**src/rtl/qu_common.sv**
```systemverilog
// Shared types and constants for the core's memory-port arbitration.
package qu_common;

  localparam int QU_PC_WIDTH         = 16;
  localparam int QU_MEM_STARVE_LIMIT = 4;

  // Which requester issued an in-flight RAM read.
  typedef enum logic {
    MEM_OWNER_IF = 1'b0,
    MEM_OWNER_LS = 1'b1
  } mem_owner_t;

  // One in-flight read slot: whether it will return data and to whom.
  typedef struct packed {
    logic       valid;
    mem_owner_t owner;
  } mem_tag_t;

endpackage

```
**src/rtl/mem_port_arb_if.sv**
```systemverilog
// Bundle of the fetch, load/store and RAM-side signals of the memory port arbiter.
//
// Handshake: a requester raises req with addr (and ls_we/ls_wdata) stable and
// holds all of them until it sees gnt high in the same cycle; gnt is a
// combinational, single-cycle acceptance with no queueing behind it. Each
// accepted read returns exactly one rvalid pulse RD_LATENCY cycles later, in
// issue order, with no backpressure. Stores return nothing. flush cancels
// fetch reads still in flight and blocks a fetch grant in the same cycle.
interface mem_port_arb_if #(
  parameter int ADDR_WIDTH = qu_common::QU_PC_WIDTH,
  parameter int DATA_WIDTH = 32
);

  logic                  if_req;
  logic [ADDR_WIDTH-1:0] if_addr;
  logic                  if_gnt;
  logic                  if_rvalid;
  logic [DATA_WIDTH-1:0] if_rdata;

  logic                  ls_req;
  logic                  ls_we;
  logic [ADDR_WIDTH-1:0] ls_addr;
  logic [DATA_WIDTH-1:0] ls_wdata;
  logic                  ls_gnt;
  logic                  ls_rvalid;
  logic [DATA_WIDTH-1:0] ls_rdata;

  logic                  flush;

  logic                  mem_en;
  logic                  mem_we;
  logic [ADDR_WIDTH-1:0] mem_addr;
  logic [DATA_WIDTH-1:0] mem_din;
  logic [DATA_WIDTH-1:0] mem_dout;

  // Arbiter side.
  modport slave (
    input  if_req, if_addr, ls_req, ls_we, ls_addr, ls_wdata, flush, mem_dout,
    output if_gnt, if_rvalid, if_rdata, ls_gnt, ls_rvalid, ls_rdata,
    output mem_en, mem_we, mem_addr, mem_din
  );

  // Core / RAM side.
  modport master (
    output if_req, if_addr, ls_req, ls_we, ls_addr, ls_wdata, flush, mem_dout,
    input  if_gnt, if_rvalid, if_rdata, ls_gnt, ls_rvalid, ls_rdata,
    input  mem_en, mem_we, mem_addr, mem_din
  );

endinterface

```
**src/rtl/mem_tag_pipe.sv**
```systemverilog
// Owner-tag delay line that follows each RAM read through the read latency,
// with per-owner kill so a fetch flush can cancel fetch reads in flight.
module mem_tag_pipe
  import qu_common::*;
#(
  parameter int DEPTH = 1
) (
  input  logic     clk,
  input  logic     rst,
  input  mem_tag_t tag_in,
  input  logic     kill_if,
  input  logic     kill_ls,
  output mem_tag_t tag_out
);

  mem_tag_t stage_q [DEPTH];

  // A killed tag keeps its owner but no longer produces a response.
  function automatic mem_tag_t apply_kill(mem_tag_t t, logic k_if, logic k_ls);
    mem_tag_t r;
    r = t;
    if ((t.owner == MEM_OWNER_IF && k_if) || (t.owner == MEM_OWNER_LS && k_ls)) begin
      r.valid = 1'b0;
    end
    return r;
  endfunction

  // Shift tags one stage per cycle; killed stages lose valid as they advance.
  always_ff @(posedge clk or negedge rst) begin
    if (!rst) begin
      for (int i = 0; i < DEPTH; i++) begin
        stage_q[i] <= '0;
      end
    end else begin
      stage_q[0] <= tag_in;
      for (int i = 1; i < DEPTH; i++) begin
        stage_q[i] <= apply_kill(stage_q[i-1], kill_if, kill_ls);
      end
    end
  end

  assign tag_out = stage_q[DEPTH-1];

endmodule

```
**src/rtl/mem_port_arb.sv**
```systemverilog
// Single-port RAM arbiter between instruction fetch and load/store.
// Load/store normally wins; a starvation counter forces a fetch grant after
// STARVE_LIMIT consecutive denied fetch cycles. Read responses are routed
// back to their issuer by an owner-tag pipeline matching the RAM latency.
module mem_port_arb
  import qu_common::*;
#(
  parameter int ADDR_WIDTH   = QU_PC_WIDTH,
  parameter int DATA_WIDTH   = 32,
  parameter int RD_LATENCY   = 1,
  parameter int STARVE_LIMIT = QU_MEM_STARVE_LIMIT
) (
  input logic           clk,
  input logic           rst,
  mem_port_arb_if.slave bus
);

  localparam int              CNT_W = 4;
  localparam logic [CNT_W-1:0] LIMIT = CNT_W'(STARVE_LIMIT);

  logic                  if_gnt;
  logic                  ls_gnt;
  logic                  mem_en;
  logic                  mem_we;
  logic [ADDR_WIDTH-1:0] mem_addr;
  logic [DATA_WIDTH-1:0] mem_din;
  logic [CNT_W-1:0]      starve_cnt_q;
  logic [CNT_W-1:0]      starve_cnt_d;
  logic                  force_if_q;
  logic                  force_if_d;
  mem_tag_t              tag_in;
  mem_tag_t              tag_out;
  logic                  if_rvalid;
  logic                  ls_rvalid;

  // Pick at most one requester this cycle; nothing is granted while in reset.
  always_comb begin
    if_gnt = 1'b0;
    ls_gnt = 1'b0;
    if (rst) begin
      if (force_if_q) begin
        if_gnt = bus.if_req & ~bus.flush;
        ls_gnt = bus.ls_req & ~if_gnt;
      end else begin
        ls_gnt = bus.ls_req;
        if_gnt = bus.if_req & ~bus.ls_req & ~bus.flush;
      end
    end
  end

  // Steer the granted requester onto the RAM port; idle port drives zeros.
  always_comb begin
    mem_en   = if_gnt | ls_gnt;
    mem_we   = ls_gnt & bus.ls_we;
    mem_addr = '0;
    mem_din  = '0;
    if (ls_gnt) begin
      mem_addr = bus.ls_addr;
      mem_din  = bus.ls_wdata;
    end else if (if_gnt) begin
      mem_addr = bus.if_addr;
    end
  end

  // Count consecutive denied fetch cycles; a flush cycle neither counts nor clears.
  always_comb begin
    starve_cnt_d = starve_cnt_q;
    if (bus.if_req && !if_gnt && !bus.flush) begin
      starve_cnt_d = (starve_cnt_q >= LIMIT) ? LIMIT : starve_cnt_q + 1'b1;
    end else if (if_gnt || !bus.if_req) begin
      starve_cnt_d = '0;
    end
    force_if_d = (starve_cnt_d == LIMIT) && !if_gnt;
  end

  // Starvation state registers.
  always_ff @(posedge clk or negedge rst) begin
    if (!rst) begin
      starve_cnt_q <= '0;
      force_if_q   <= 1'b0;
    end else begin
      starve_cnt_q <= starve_cnt_d;
      force_if_q   <= force_if_d;
    end
  end

  // Only reads enter the tag pipe as valid; stores ride along as bubbles.
  always_comb begin
    tag_in.valid = mem_en & ~mem_we;
    tag_in.owner = ls_gnt ? MEM_OWNER_LS : MEM_OWNER_IF;
  end

  mem_tag_pipe #(
    .DEPTH (RD_LATENCY)
  ) u_tag_pipe (
    .clk     (clk),
    .rst     (rst),
    .tag_in  (tag_in),
    .kill_if (bus.flush),
    .kill_ls (1'b0),
    .tag_out (tag_out)
  );

  // Route RAM read data to the owner of the oldest in-flight read.
  always_comb begin
    if_rvalid = tag_out.valid && (tag_out.owner == MEM_OWNER_IF);
    ls_rvalid = tag_out.valid && (tag_out.owner == MEM_OWNER_LS);
  end

  assign bus.if_gnt    = if_gnt;
  assign bus.ls_gnt    = ls_gnt;
  assign bus.mem_en    = mem_en;
  assign bus.mem_we    = mem_we;
  assign bus.mem_addr  = mem_addr;
  assign bus.mem_din   = mem_din;
  assign bus.if_rvalid = if_rvalid;
  assign bus.ls_rvalid = ls_rvalid;
  assign bus.if_rdata  = if_rvalid ? bus.mem_dout : '0;
  assign bus.ls_rdata  = ls_rvalid ? bus.mem_dout : '0;

endmodule

```
**src/flat_wrapper.sv**
```systemverilog
// flat-port wrapper written by rule: the top's interface ports become plain ports
module mem_port_arb_flat import qu_common::*;
#(
  parameter int ADDR_WIDTH   = QU_PC_WIDTH,
  parameter int DATA_WIDTH   = 32,
  parameter int RD_LATENCY   = 1,
  parameter int STARVE_LIMIT = QU_MEM_STARVE_LIMIT
)
  (clk, rst, bus_if_req, bus_if_addr, bus_ls_req, bus_ls_we, bus_ls_addr, bus_ls_wdata, bus_flush, bus_mem_dout, bus_if_gnt, bus_if_rvalid, bus_if_rdata, bus_ls_gnt, bus_ls_rvalid, bus_ls_rdata, bus_mem_en, bus_mem_we, bus_mem_addr, bus_mem_din);
  mem_port_arb_if #(.ADDR_WIDTH(ADDR_WIDTH), .DATA_WIDTH(DATA_WIDTH)) bus_i ();
  input logic clk;
  input logic rst;
  input wire logic [$bits(bus_i.if_req)-1:0] bus_if_req;
  input wire logic [$bits(bus_i.if_addr)-1:0] bus_if_addr;
  input wire logic [$bits(bus_i.ls_req)-1:0] bus_ls_req;
  input wire logic [$bits(bus_i.ls_we)-1:0] bus_ls_we;
  input wire logic [$bits(bus_i.ls_addr)-1:0] bus_ls_addr;
  input wire logic [$bits(bus_i.ls_wdata)-1:0] bus_ls_wdata;
  input wire logic [$bits(bus_i.flush)-1:0] bus_flush;
  input wire logic [$bits(bus_i.mem_dout)-1:0] bus_mem_dout;
  output wire logic [$bits(bus_i.if_gnt)-1:0] bus_if_gnt;
  output wire logic [$bits(bus_i.if_rvalid)-1:0] bus_if_rvalid;
  output wire logic [$bits(bus_i.if_rdata)-1:0] bus_if_rdata;
  output wire logic [$bits(bus_i.ls_gnt)-1:0] bus_ls_gnt;
  output wire logic [$bits(bus_i.ls_rvalid)-1:0] bus_ls_rvalid;
  output wire logic [$bits(bus_i.ls_rdata)-1:0] bus_ls_rdata;
  output wire logic [$bits(bus_i.mem_en)-1:0] bus_mem_en;
  output wire logic [$bits(bus_i.mem_we)-1:0] bus_mem_we;
  output wire logic [$bits(bus_i.mem_addr)-1:0] bus_mem_addr;
  output wire logic [$bits(bus_i.mem_din)-1:0] bus_mem_din;
  assign bus_i.if_req = bus_if_req;
  assign bus_i.if_addr = bus_if_addr;
  assign bus_i.ls_req = bus_ls_req;
  assign bus_i.ls_we = bus_ls_we;
  assign bus_i.ls_addr = bus_ls_addr;
  assign bus_i.ls_wdata = bus_ls_wdata;
  assign bus_i.flush = bus_flush;
  assign bus_i.mem_dout = bus_mem_dout;
  assign bus_if_gnt = bus_i.if_gnt;
  assign bus_if_rvalid = bus_i.if_rvalid;
  assign bus_if_rdata = bus_i.if_rdata;
  assign bus_ls_gnt = bus_i.ls_gnt;
  assign bus_ls_rvalid = bus_i.ls_rvalid;
  assign bus_ls_rdata = bus_i.ls_rdata;
  assign bus_mem_en = bus_i.mem_en;
  assign bus_mem_we = bus_i.mem_we;
  assign bus_mem_addr = bus_i.mem_addr;
  assign bus_mem_din = bus_i.mem_din;
  mem_port_arb #(.ADDR_WIDTH(ADDR_WIDTH), .DATA_WIDTH(DATA_WIDTH), .RD_LATENCY(RD_LATENCY), .STARVE_LIMIT(STARVE_LIMIT)) u_core (.clk(clk), .rst(rst), .bus(bus_i));
endmodule
```
**config.mk**
```make
export PLATFORM = ihp-sg13g2
export DESIGN_NAME = mem_port_arb_flat
export DESIGN_NICKNAME = d
export VERILOG_FILES = /design/src/rtl/qu_common.sv /design/src/rtl/mem_port_arb_if.sv /design/src/rtl/mem_tag_pipe.sv /design/src/rtl/mem_port_arb.sv /design/src/flat_wrapper.sv
export SDC_FILE = /design/constraint.sdc
export NUM_CORES = 1
export LEC_CHECK = 0
export ABC_AREA = 1
export BUFFER_PORTS_ARGS = -buffer_cell sg13g2_buf_2
export CORE_MARGIN = 20
export CORE_UTILIZATION = 28
export CTS_CLUSTER_DIAMETER = 50
export DETAILED_ROUTE_END_ITERATION = 7
export PLACE_DENSITY = 0.89
export SLEW_MARGIN = 20
export SYNTH_ARGS = -nofsm -noshare
export SYNTH_HDL_FRONTEND = slang
export SYNTH_SLANG_ARGS = --single-unit
```
**constraint.sdc**
```tcl
create_clock -name clk -period 0.8 [get_ports clk]
set_clock_uncertainty 0.1 [all_clocks]
set_input_delay 0.04 -clock clk [delete_from_list [all_inputs] [get_ports clk]]
set_output_delay 0.04 -clock clk [all_outputs]
set_load 0.005 [all_outputs]
```
# Word-level counts from Yosys, hierarchy flattened
# Index checks and enable logic that the tools add are counted.
# totals
n_memories	0
ram_bits	0
latch_bits	0
out_inout_bits	118
elab_cells	41
mem_bits_ro	0
regBits	7
# classes
bitwise_logic	12
n_div	0
n_lt_le_gt_ge	1
multipliers	0
n_addsub	1
shifts	0
reduce_logical	9
muxes	13
eq_ne	1
# ops
cell	count
two-way mux 32 bit	3
two-way mux 16 bit	2
two-way mux 4 bit	3
AND 1 bit	6
logical AND 1 bit	5
two-way mux 1 bit	5
inverter 1 bit	5
adder 4 x 1 -> 4 bit (second input constant)	1
equality test 4 x 3 -> 1 bit (second input constant)	1
>= comparator 4 x 3 -> 1 bit (second input constant)	1
zero test 1 bit	3
logical OR 1 bit	1
OR 1 bit	1

# Logic depth before layout (Yosys ltp)
# Gate-level depths: netlist (run 1).
# depth
depth_word	11
depth_mapped	8
ltp_nobuf	8

# Cells and area by module
# From an unflattened synthesis (run 1), not the netlist that was laid out.
# hier_totals
cells_unflattened	237
hier_area_um2	2142.8
# modules_own_cells
module	cells_per_inst	n_inst	area_each_um2
mem_port_arb	235	1	2044.8
mem_tag_pipe	2	1	98.0

# Worst setup path before layout (run 1)
# OpenSTA, ideal clock, no wires.
# synth_timing
path_kind	reg2reg
startpoint	register u_core.force_if_q
endpoint	register u_core.u_tag_pipe.stage_q, in the netlist u_core.u_tag_pipe.tag_out[1]
arrival_ns	0.629
setup_ns	0.123
path_stages_with_launch	8
path_slack_ns	-0.052
required_ns	0.577
cell_sequence	dfrbpq_1 inv_1 nand2_1 nand2_2 inv_1 nand2_2 buf_4 a21oi_1
# synth_rtl
item	line	source
start: declaration	mem_port_arb.sv:29	logic force_if_q;
start signal: assignment	mem_port_arb.sv:83	force_if_q <= force_if_d;
end signal: indexed assignment	mem_tag_pipe.sv:37	stage_q[i] <= apply_kill(stage_q[i-1], kill_if, kill_ls);
end: declaration	mem_tag_pipe.sv:16	mem_tag_t stage_q [DEPTH];

# Worst setup path after layout (run 1)
# layout_timing
startpoint	register u_core.force_if_q
endpoint	output port bus_mem_din[18]
# layout_via
elab_chain_cells	3
# layout_rtl
item	line	source
two-way mux 1 bit	mem_port_arb.sv:41	if (force_if_q) begin
two-way mux 1 bit	mem_port_arb.sv:40	if (rst) begin
two-way mux 32 bit	mem_port_arb.sv:57	if (ls_gnt) begin
end: declaration	flat_wrapper.sv:30	output wire logic [$bits(bus_i.mem_din)-1:0] bus_mem_din;
# Every way passes these cells.

==> results of run 1 <==
metrics by stage:
step	instance area (µm²)	hold slack [ns]	util	worst slack, ns
3_3_place_gp	4385	0.1635	0.6070	-0.07154
4_1_cts	5423	0.03258	0.7506	-0.2570
3_5_place_dp	4385	0.1693	0.6070	-0.1189
2_1_floorplan	2166	0.03415	-	-0.03038
6_report	5639	0.03603	0.7805	-0.2874
5_1_grt	5639	0.04326	0.7805	-0.3258
metal layers:
layer   GRT usage  share of wire  wire length, µm  up-vias
Metal5          0              0                0        -
Metal4  0.0008829          0.025              353        0
Metal3     0.1564           0.42             5878       77
Metal2     0.2837           0.55             7677     1124
Metal1          -              -                -     1219
final cells by class:
class	count	area, µm²	area share
clock inverters	1	5.443	0.0009653
repair buffers	278	3231	0.5730
multi-input cells	158	1653	0.2931
clock buffers	3	43.55	0.007722
inverters	59	361.1	0.06403
flip-flops and latches	7	344.7	0.06113
sequential cells by signal (all words and copies together), names as in the netlist:
name and count:
u_core.force_if_q 1, u_core.starve_cnt_q 4, u_core.u_tag_pipe.tag_out 2
power by group through the flow:
stage          Combinational (mW)  Sequential [mW]  Clock (mW)
2_1_floorplan               0.229            0.495           0
3_3_place_gp                0.614            0.494           0
3_5_place_dp                0.632            0.495           0
4_1_cts                     0.851            0.491       0.230
5_1_grt                     0.985            0.492       0.250
6_report                    0.937            0.491       0.229
path summary, 6_finish.rpt:
kind,depth (start not counted),startpoint,endpoint,slack [ns]
setup / recovery,8,u_core.force_if_q,bus_mem_din[18],-0.29
hold / removal,4,bus_ls_req,u_core.u_tag_pipe.tag_out[0],0.04
setup reg to reg,9,u_core.force_if_q,u_core.force_if_q,-0.18
hold reg to reg,2,u_core.starve_cnt_q[3],u_core.starve_cnt_q[3],0.20
max in group asynchronous,2,rst,u_core.starve_cnt_q[2],0.46
min in group asynchronous,2,rst,u_core.force_if_q,0.12
worst max-delay path: cells and delay by family (launching register included):
kind | cells | cell delay, ns
AND/OR/NAND/NOR | 1 | 0.06
flip-flops | 1 | 0.19
AO/OA/AOI/OAI | 1 | 0.07
buffers and inverters | 6 | 0.45
cells in the final DEF, fill, tap and decap left out:
cell type | synthesis | routed
sg13g2_buf_8 | 4 | 19
sg13g2_inv_1 | 57 | 54
sg13g2_o21ai_1 | 16 | 16
sg13g2_nor2b_2 | 0 | 25
sg13g2_buf_16 | 0 | 13
sg13g2_dfrbpq_2 | 0 | 1
sg13g2_buf_1 | 6 | 24
sg13g2_inv_2 | 0 | 2
sg13g2_nor2b_1 | 37 | 12
sg13g2_buf_2 | 0 | 221
sg13g2_nor3_1 | 2 | 2
sg13g2_nor2_1 | 68 | 4
sg13g2_nand2_1 | 16 | 13
sg13g2_inv_8 | 1 | 2
sg13g2_a21oi_2 | 1 | 3
sg13g2_buf_4 | 1 | 4
sg13g2_dfrbpq_1 | 7 | 6
sg13g2_inv_4 | 1 | 2
sg13g2_nand3_1 | 4 | 4
sg13g2_nor2_2 | 1 | 65
sg13g2_nand2_2 | 11 | 14
repair_timing:
action / CTS / global route
endpoints found under the setup margin: 121 / 123
gates resized for setup: 135 / 29
hold buffers: 0 / 0
pin swaps: 4 / 2
setup buffers: 15 / 11
endpoints found under the hold margin: 0 / 0
cells by family (layout without fill, tap and decap cells):
logic type | count (synthesis) | count (layout) | share of synthesized area
AO/OA/AOI/OAI | 19 | 19 | 0.08298
flip-flops | 7 | 7 | 0.1600
buffers and inverters | 70 | 341 | 0.2295
AND/OR/NAND/NOR | 139 | 139 | 0.5275
==> flow_summary.ini, run 1 <==
[outcome]
run_status = complete, but fails checks
violations = negative setup slack

[route]
route.detailed.vias_per_inst = 4.783
route.detailed.wl_per_inst_um = 27.49
detail_route.drc_violations = 0
drt_pass1_iterations = 4
detail_route.iter0.violations = 117
routed_wirelength_mm = 13.91
routed_via_count = 2420
drtAntennaViolNets = 0

[floorplan]
boundaryPins = 220
start_util = 0.2966
fp.coreArea_mm2 = 0.007225
die_width_um = 127.5
well_tap_count = 0
die-height_um = 127.5
die-area_mm2 = 0.01625
placement_rows = 22

[power_and_ir_drop]
power.share.clock = 0.138
leakagePower_nw = 178.0
seqPwrFrac = 0.296
p_switching_uw = 473.5
switching_share = 0.2857
comb_power_share = 0.566
power.internal_mw = 1.183
power_density_mw_per_mm2 = 293.9
max-vdd-ir-drop_uv = 4035
p_total_mw = 1.657

[clock_tree]
numCtsBuffers = 3
clk_transition_reported_paths_ns = 0.03
worst_skew_pair.late_latency_ns = 0.16
clock-sinks = 7
tritoncts = built
ctsLongestPathBuffers = 2
ctsHtreeMaxLevel = 1
master_cell_of_the_clock_root_buffer = sg13g2_buf_4

[cells_and_area]
final-instance-count-excl-fill = 506
nets = 609
num_antenna_cells = 0
fill_cells = 282
area_growth_syn_to_layout_pct = 163.2
post_route_cells_drive_above_1_share = 0.7332

[timing]
grt_setup_unrepaired = yes
slew_headroom = 0.9548
pins_over_their_fanout_limit = 0
achievable-frequency_mhz = 919.7
postLayoutSetupSlackWorst_ns = -0.2874
timing.final.crit_period_ns = 1.087
timing.final.max_slew_violations = 0
setup-violations-final = 121
tns_ns = -22.77
min_period_over_period = 1.359
final_hold_viol_count = 0
worstMarginPinSlew_ns = 0.1133

[global_routing]
grt_antenna_before_repair = 0
globalRouteOverflowTotal = 0
vias_in_the_first_global_route = 2350
largest_net_degree_at_the_start_of_global_routing = 9
globalRouteTotalUtil = 0.1062
grt_pass1_wl_mm = 18.43

[placement]
detailed_place_hpwl_mm = 10.46
gp_routability_congestion = 0.6424
dpl.cell_count = 481
io_buffer_count = 219

[synthesis]
synth.top_cells.by_count = sg13g2_nor2_1 (68), sg13g2_inv_1 (57), sg13g2_nor2b_1 (37), sg13g2_nand2_1 (16), sg13g2_o21ai_1 (16)
netlist_top_cells_area = sg13g2_nor2_1 (23%), sg13g2_dfrbpq_1 (16%), sg13g2_nor2b_1 (16%), sg13g2_inv_1 (14%), sg13g2_o21ai_1 (6.8%)
synth_most_common_cell = sg13g2_nor2_1
synth_fp_nets = 337
synth_seq_area_share = 0.1600
ys_ff_latch = 7
synth-main-ff-cell = sg13g2_dfrbpq_1
synth_top_cell_by_area = sg13g2_nor2_1
synth.cell_area_mm2 = 0.002143
synth_top_area_share = 0.2303
syn_avg_cell_area_um2 = 9.118
synth.yosys.warnings = 1
post_synth_inst_count = 235
ys_types = 17

[critical_path]
crit_path_max_fanout = 8
crit_start_category = register
timing.critical_path.slowest_stage_cell = sg13g2_dfrbpq_2
cp_common_cell = sg13g2_buf_16
timing_worst_setup_path_type = register to primary output
critPathRequiredTime_ns = 0.66
largest_incremental_delay_on_the_critical_path_ns = 0.19
worstSetupEndpointType = primary output
timing.critical_path.arrival_ns = 0.95
critical_path.cell_chain = buf_1 > a21oi_2 > buf_8 > inv_8 > buf_16 > buf_16 > nor2b_1 > buf_2

[worst_hold_path]
min-delay-path-class = primary input to register

[flow_run]
max_cap_viol_count = 0
No activity file was read; power rests on OpenSTA's default activity.
==> run 2, diff against run 1 <==
--- a/config.mk
+++ b/config.mk
@@ -7,12 +7,15 @@
 export LEC_CHECK = 0
 export ABC_AREA = 1
 export BUFFER_PORTS_ARGS = -buffer_cell sg13g2_buf_2
+export CELL_PAD_IN_SITES_DETAIL_PLACEMENT = 1
+export CELL_PAD_IN_SITES_GLOBAL_PLACEMENT = 1
 export CORE_MARGIN = 20
-export CORE_UTILIZATION = 28
+export CORE_UTILIZATION = 16
 export CTS_CLUSTER_DIAMETER = 50
 export DETAILED_ROUTE_END_ITERATION = 7
 export PLACE_DENSITY = 0.89
 export SLEW_MARGIN = 20
 export SYNTH_ARGS = -nofsm -noshare
 export SYNTH_HDL_FRONTEND = slang
+export SYNTH_HIERARCHICAL = 1
 export SYNTH_SLANG_ARGS = --single-unit
==> run 2 against run 1 <==
Effect of this change:
- the run still ends with negative setup slack unresolved
- largest cell class unchanged
- clock power about the same
- critical path depth increased by 1
- non-clock buffer count decreased by 8
- area after synthesis decreased by 0.34%
- utilization decreased by 34 points
- sequential share of layout area increased by 0.082 points
- worst hold slack improved by 0.039 ns
- worst setup slack improved by 0.026 ns
- final cell count decreased by 1.4%
==> flow_summary.ini, run 2 <==
[route]
detail_route.iter0.violations = 120
route.detailed.wl_per_inst_um = 29.38
drt-metal2-wl_mm = 7.050
routed_via_count = 2255
route.detailed.vias_per_inst = 4.519
metal3_length_mm = 7.364
drtAntennaViolNets = 0
metal4_wirelength_um = 248
routed_wirelength_mm = 14.66
drt_pass1_iterations = 4
detail_route.drc_violations = 0

[synthesis]
synth.cell_area_mm2 = 0.002136
synth.yosys.warnings = 5
synth_fp_nets = 338
post_synth_inst_count = 236
syn_avg_cell_area_um2 = 9.049

[timing]
tns_ns = -20.11
worstMarginPinSlew_ns = 0.2057
postLayoutSetupSlackWorst_ns = -0.2609
fin_worst_hold_slack_ns = 0.07467
timing.final.max_slew_violations = 0
min_period_over_period = 1.326
setup-violations-final = 122
final_hold_viol_count = 0
pins_over_their_fanout_limit = 0
timing.final.crit_period_ns = 1.061
achievable-frequency_mhz = 942.6
slew_headroom = 0.9180
grt_setup_unrepaired = yes

[global_routing]
grt_antenna_before_repair = 0
grt_pass1_wl_mm = 20.10
globalRouteOverflowTotal = 0
grt_util_metal2 = 0.1811
vias_in_the_first_global_route = 2412
globalRouteTotalUtil = 0.07702
busiest_layer = Metal2
grt_util_metal4 = 0
groute.layer.metal3.usage = 0.1325
largest_net_degree_at_the_start_of_global_routing = 9

[clock_tree]
ctsHtreeMaxLevel = 1
clock-sinks = 7
numCtsBuffers = 3
worst_skew_pair.late_latency_ns = 0.16
clk_transition_reported_paths_ns = 0.03
master_cell_of_the_clock_root_buffer = sg13g2_buf_4
cts.hold.buffers_added = 0
ctsLongestPathBuffers = 2
tritoncts = built

[critical_path]
timing.critical_path.arrival_ns = 1.00
r2r-end = u_core/force_if_q
worstSetupEndpointType = register
timing_worst_setup_path_type = register to register
critPathRequiredTime_ns = 0.74
cp_common_cell = sg13g2_nand2_2
crit_path_max_fanout = 4
worstReg2RegStart = u_core/force_if_q
critical_path.cell_chain = inv_4 > buf_1 > buf_8 > nand2_2 > nand2_2 > nand3_1 > nand2_2 > nand3_1 > nor2b_1
crit_start_category = register
largest_incremental_delay_on_the_critical_path_ns = 0.20
worst_r2r_path_depth = 9
worst-r2r-setup-slack_ns = -0.26
timing.critical_path.slowest_stage_cell = sg13g2_dfrbpq_2

[placement]
detailed_place_hpwl_mm = 12.41
pre_cts_ws_ns = -0.1472
gp_routability_congestion = 0.6620
io_buffer_count = 219

[outcome]
run_status = complete, but fails checks
violations = negative setup slack

[floorplan]
placement_rows = 29
die_width_um = 155.5
die-area_mm2 = 0.02419
start_util = 0.1691
boundaryPins = 220
die-height_um = 155.5
well_tap_count = 0
fp.coreArea_mm2 = 0.01263

[cells_and_area]
sequential_cell_area_um2 = 344.7
post_route_cells_drive_above_1_share = 0.7415
multi_input_area_mm2 = 0.001678
num_antenna_cells = 0
mostFrequentLayoutCell = sg13g2_buf_2
largest_register = u_core/starve_cnt_q
layout.core_utilization = 0.4407
fill_cells = 985
largest_register_ff_count = 4
area_growth_syn_to_layout_pct = 160.6
layout_common_cells = sg13g2_buf_2 (224), sg13g2_nor2_2 (64), sg13g2_inv_1 (54)
nets = 602

[flow_run]
max_cap_viol_count = 0

[power_and_ir_drop]
power.internal_mw = 1.160
leakagePower_nw = 442.1
switching_share = 0.2847
power_density_mw_per_mm2 = 291.5
comb_power_share = 0.556
p_total_mw = 1.622
max-vdd-ir-drop_uv = 3572
seqPwrFrac = 0.302
power.share.clock = 0.142
p_switching_uw = 461.7

[worst_hold_path]
min-delay-path-class = primary input to register
worst_hold_startpoint = bus_ls_we
hold_end = u_core/u_tag_pipe/tag_out[1]
min_delay_path_depth = 4
[run 2: cell types whose count changed in the layout (fill, tap and decap cells not counted), sizes merged]
cell    previous run  this run
buf              281       273
inv               60        59
nand2             27        29
nand2b             0         1
nand3              4         6
nor2              69        65
nor2b             37        39
nor3               2         1
[run 2: how the worst max path moves through the flow]
stage | startpoint | end
global placement | bus_if_req | u_core/u_tag_pipe/tag_out[1]
finish | u_core/force_if_q | u_core/force_if_q
global route | u_core/force_if_q | u_core/force_if_q
floorplan | u_core/force_if_q | u_core/u_tag_pipe/tag_out[1]
CTS | u_core/force_if_q | bus_mem_addr[2]
detailed placement | bus_if_req | bus_mem_din[2]
[run 2: metrics by stage]
stage | area (µm²) | instances
floorplan | 2154 | 236
global placement | 4385 | 482
detailed placement | 4385 | 482
CTS | 5331 | 494
global route | 5565 | 499
finish | 5565 | 499
[run 2: what timing repair did]
action | in CTS | in global routing
setup buffers | 11 | 8
endpoints found under the setup margin | 121 | 123
pin swaps | 3 | 6
gates resized for setup | 125 | 38
[run 2: power by group through the flow]
| stage | clock network (mW) | registers [mW] | logic [mW] |
|---|---|---|---|
| floorplan | 0 | 0.494 | 0.226 |
| global placement | 0 | 0.493 | 0.623 |
| detailed placement | 0 | 0.494 | 0.647 |
| CTS | 0.236 | 0.490 | 0.846 |
| global route | 0.248 | 0.490 | 0.962 |
| finish | 0.230 | 0.490 | 0.902 |
[run 2: routing by layer]
layer | vias to the layer above | part of all wire
Metal5 | - | 0
Metal4 | 0 | 0.017
Metal3 | 34 | 0.50
Metal2 | 1019 | 0.48
Metal1 | 1202 | -
[run 2: final cells by class]
| type | instances | share of cell area |
|---|---|---|
| clock buffers | 3 | 0.007825 |
| clock inverters | 1 | 0.0009782 |
| inverters | 58 | 0.06651 |
| multi-input cells | 160 | 0.3016 |
| flip-flops and latches | 7 | 0.06195 |
| repair buffers | 270 | 0.5611 |
[run 2: worst max-delay path: cells and delay by family (launching register included)]
family | cells | cell delay [ns]
buf+inv | 3 | 0.22
flops | 1 | 0.20
simple gates | 6 | 0.41
==> run 3, diff against run 2 <==
--- a/config.mk
+++ b/config.mk
@@ -13,9 +13,11 @@
 export CORE_UTILIZATION = 16
 export CTS_CLUSTER_DIAMETER = 50
 export DETAILED_ROUTE_END_ITERATION = 7
+export MAX_ROUTING_LAYER = Metal4
 export PLACE_DENSITY = 0.89
 export SLEW_MARGIN = 20
 export SYNTH_ARGS = -nofsm -noshare
 export SYNTH_HDL_FRONTEND = slang
 export SYNTH_HIERARCHICAL = 1
 export SYNTH_SLANG_ARGS = --single-unit
+export TNS_END_PERCENT = 50
==> run 3 against run 2 <==
Effect of this change:
- routed wire length up 2.0%
- final cell count increased by 0.40%
- sequential power hardly changed
- utilization fell by 1.1 points
- highest routed layer unchanged
- die area unchanged
- first-iteration DRC count is 13% lower
- critical path depth up 1
- non-clock buffer count grew 2
- critical endpoint unchanged
- count of clock-buffer cells in the layout is the same
- register-to-register slack got worse by 0.02 ns
- design area fell by 2.6%
- the flow still finishes with violations (negative setup slack)
- sequential share of layout area increased by 0.16 points
==> flow_summary.ini, run 3 (synthesized netlist as in run 2, its figures left out) <==
[outcome]
run_status = complete, but fails checks
violations = negative setup slack

[placement]
gp_routability_congestion = 0.8389
dpl.cell_count = 482
io_buffer_count = 219
detailed_place_hpwl_mm = 12.41

[timing]
pins_over_their_fanout_limit = 0
final_hold_viol_count = 0
postLayoutSetupSlackWorst_ns = -0.2788
timing.final.max_slew_violations = 0
timing.final.crit_period_ns = 1.079
achievable-frequency_mhz = 926.9
worstMarginPinSlew_ns = 0.2069
min_period_over_period = 1.349
grt_setup_unrepaired = yes
setup-violations-final = 123
slew_headroom = 0.9175

[clock_tree]
worst_skew_pair.late_latency_ns = 0.16
ctsLongestPathBuffers = 2
numCtsBuffers = 3
cts.hold.buffers_added = 0
clk_transition_reported_paths_ns = 0.03
clock-sinks = 7
ctsHtreeMaxLevel = 1
master_cell_of_the_clock_root_buffer = sg13g2_buf_4
tritoncts = built

[route]
detail_route.iter0.violations = 104
route.detailed.wl_per_inst_um = 29.86
drtAntennaViolNets = 0
routed_via_count = 2279
route.detailed.vias_per_inst = 4.549
drt_pass1_iterations = 4
routed_wirelength_mm = 14.96
detail_route.drc_violations = 0

[power_and_ir_drop]
power_density_mw_per_mm2 = 293.3
power.share.clock = 0.145
leakagePower_nw = 445.1
switching_share = 0.2883
comb_power_share = 0.547
p_switching_uw = 458.4
power.internal_mw = 1.131
max-vdd-ir-drop_uv = 3231
seqPwrFrac = 0.308

[flow_run]
max_cap_viol_count = 0

[global_routing]
grt_antenna_before_repair = 0
groute.layer.metal3.usage = 0.1294
largest_net_degree_at_the_start_of_global_routing = 9
grt_util_metal2 = 0.1671
globalRouteOverflowTotal = 0
grt_pass1_wl_mm = 19.21
grt_util_metal4 = 0.0007656
globalRouteTotalUtil = 0.1020
vias_in_the_first_global_route = 2341
busiest_layer = Metal2

[floorplan]
fp.coreArea_mm2 = 0.01263
start_util = 0.1691
die-area_mm2 = 0.02419
well_tap_count = 0
boundaryPins = 220
placement_rows = 29
die_width_um = 155.5
die-height_um = 155.5

[cells_and_area]
num_antenna_cells = 0
final-instance-count-excl-fill = 501
mostFrequentLayoutCell = sg13g2_buf_2
nets = 604
layout.core_utilization = 0.4293
largest_register = u_core/starve_cnt_q
area_growth_syn_to_layout_pct = 153.9
largest_register_ff_count = 4
layout_common_cells = sg13g2_buf_2 (225), sg13g2_nor2_2 (61), sg13g2_inv_1 (54)
post_route_cells_drive_above_1_share = 0.7246

[critical_path]
crit_path_max_fanout = 4
timing_worst_setup_path_type = register to register
worst-r2r-setup-slack_ns = -0.28
critPathRequiredTime_ns = 0.75
r2r-end = u_core/force_if_q
worstReg2RegStart = u_core/force_if_q
timing.critical_path.arrival_ns = 1.03
worst_r2r_path_depth = 10
crit_start_category = register
worstSetupEndpointType = register

[worst_hold_path]
min-delay-path-class = primary input to register
hold_end = u_core/u_tag_pipe/tag_out[1]
worst_hold_startpoint = bus_ls_we
min_delay_path_depth = 4
## run 3: worst max path at each step
| stage | cells past startpoint | from | endpoint | slack, ns |
|---|---|---|---|---|
| after global routing | 10 | u_core/force_if_q | u_core/force_if_q | -0.35 |
| after CTS | 6 | u_core/force_if_q | bus_mem_addr[2] | -0.24 |
| after floorplan | 5 | u_core/force_if_q | u_core/u_tag_pipe/tag_out[1] | -0.009 |
| after global placement | 7 | bus_if_req | u_core/u_tag_pipe/tag_out[1] | -0.11 |
| after detailed placement | 7 | bus_if_req | bus_mem_din[2] | -0.15 |
| final | 10 | u_core/force_if_q | u_core/force_if_q | -0.28 |
## run 3: repair_timing
item | 4_1_cts | 5_1_grt
endpoints found under the setup margin | 121 | 123
cloned | 0 | 0
setup buffers | 7 | 9
pin swaps | 2 | 4
resized for setup | 62 | 86
## run 3: routing by layer
layer   up-vias  wire [µm]
Metal1     1209          -
Metal2     1033       7295
Metal3       37       7412
Metal4        0        254
Metal5        -          0
## run 3: worst max-delay path, stage by stage, from the launching register on
cell             delay [ns]
sg13g2_dfrbpq_2        0.21
sg13g2_inv_4           0.03
sg13g2_buf_1           0.09
sg13g2_buf_8           0.08
sg13g2_nand2_2         0.05
sg13g2_nand2_2         0.06
sg13g2_buf_1           0.08
sg13g2_nand3_1         0.08
sg13g2_nand2_2         0.05
sg13g2_nand2_2         0.06
sg13g2_nor2b_2         0.09
## run 3: cell type report
type,count,area (µm²)
multi-input combinational,160,1666
clock buffer,3,43.55
timing repair buffer,272,2992
clock inverter,1,5.443
inverter,58,370.1
sequential,7,344.7
fill,1002,7207
## run 3: metrics by stage
step                      area (µm²)  setup WS [ns]    TNS, ns  hold slack (ns)  power [mW]
after floorplan                 2154      -0.009268  -0.009268          0.03701      0.7193
final                           5421        -0.2788     -19.97          0.06579       1.590
after CTS                       4890        -0.2427     -19.09          0.06777       1.487
after detailed placement        4385        -0.1472     -5.806           0.1736       1.141
after global routing            5421        -0.3451     -26.80          0.08656       1.667
after global placement          4385        -0.1113     -2.502           0.1712       1.116
## run 3: power groups by stage
stage	logic (mW)	clock network (mW)	registers, mW
floorplan	0.226	0	0.494
global placement	0.623	0	0.493
detailed placement	0.647	0	0.494
CTS	0.761	0.236	0.490
global route	0.929	0.248	0.490
finish	0.870	0.230	0.490
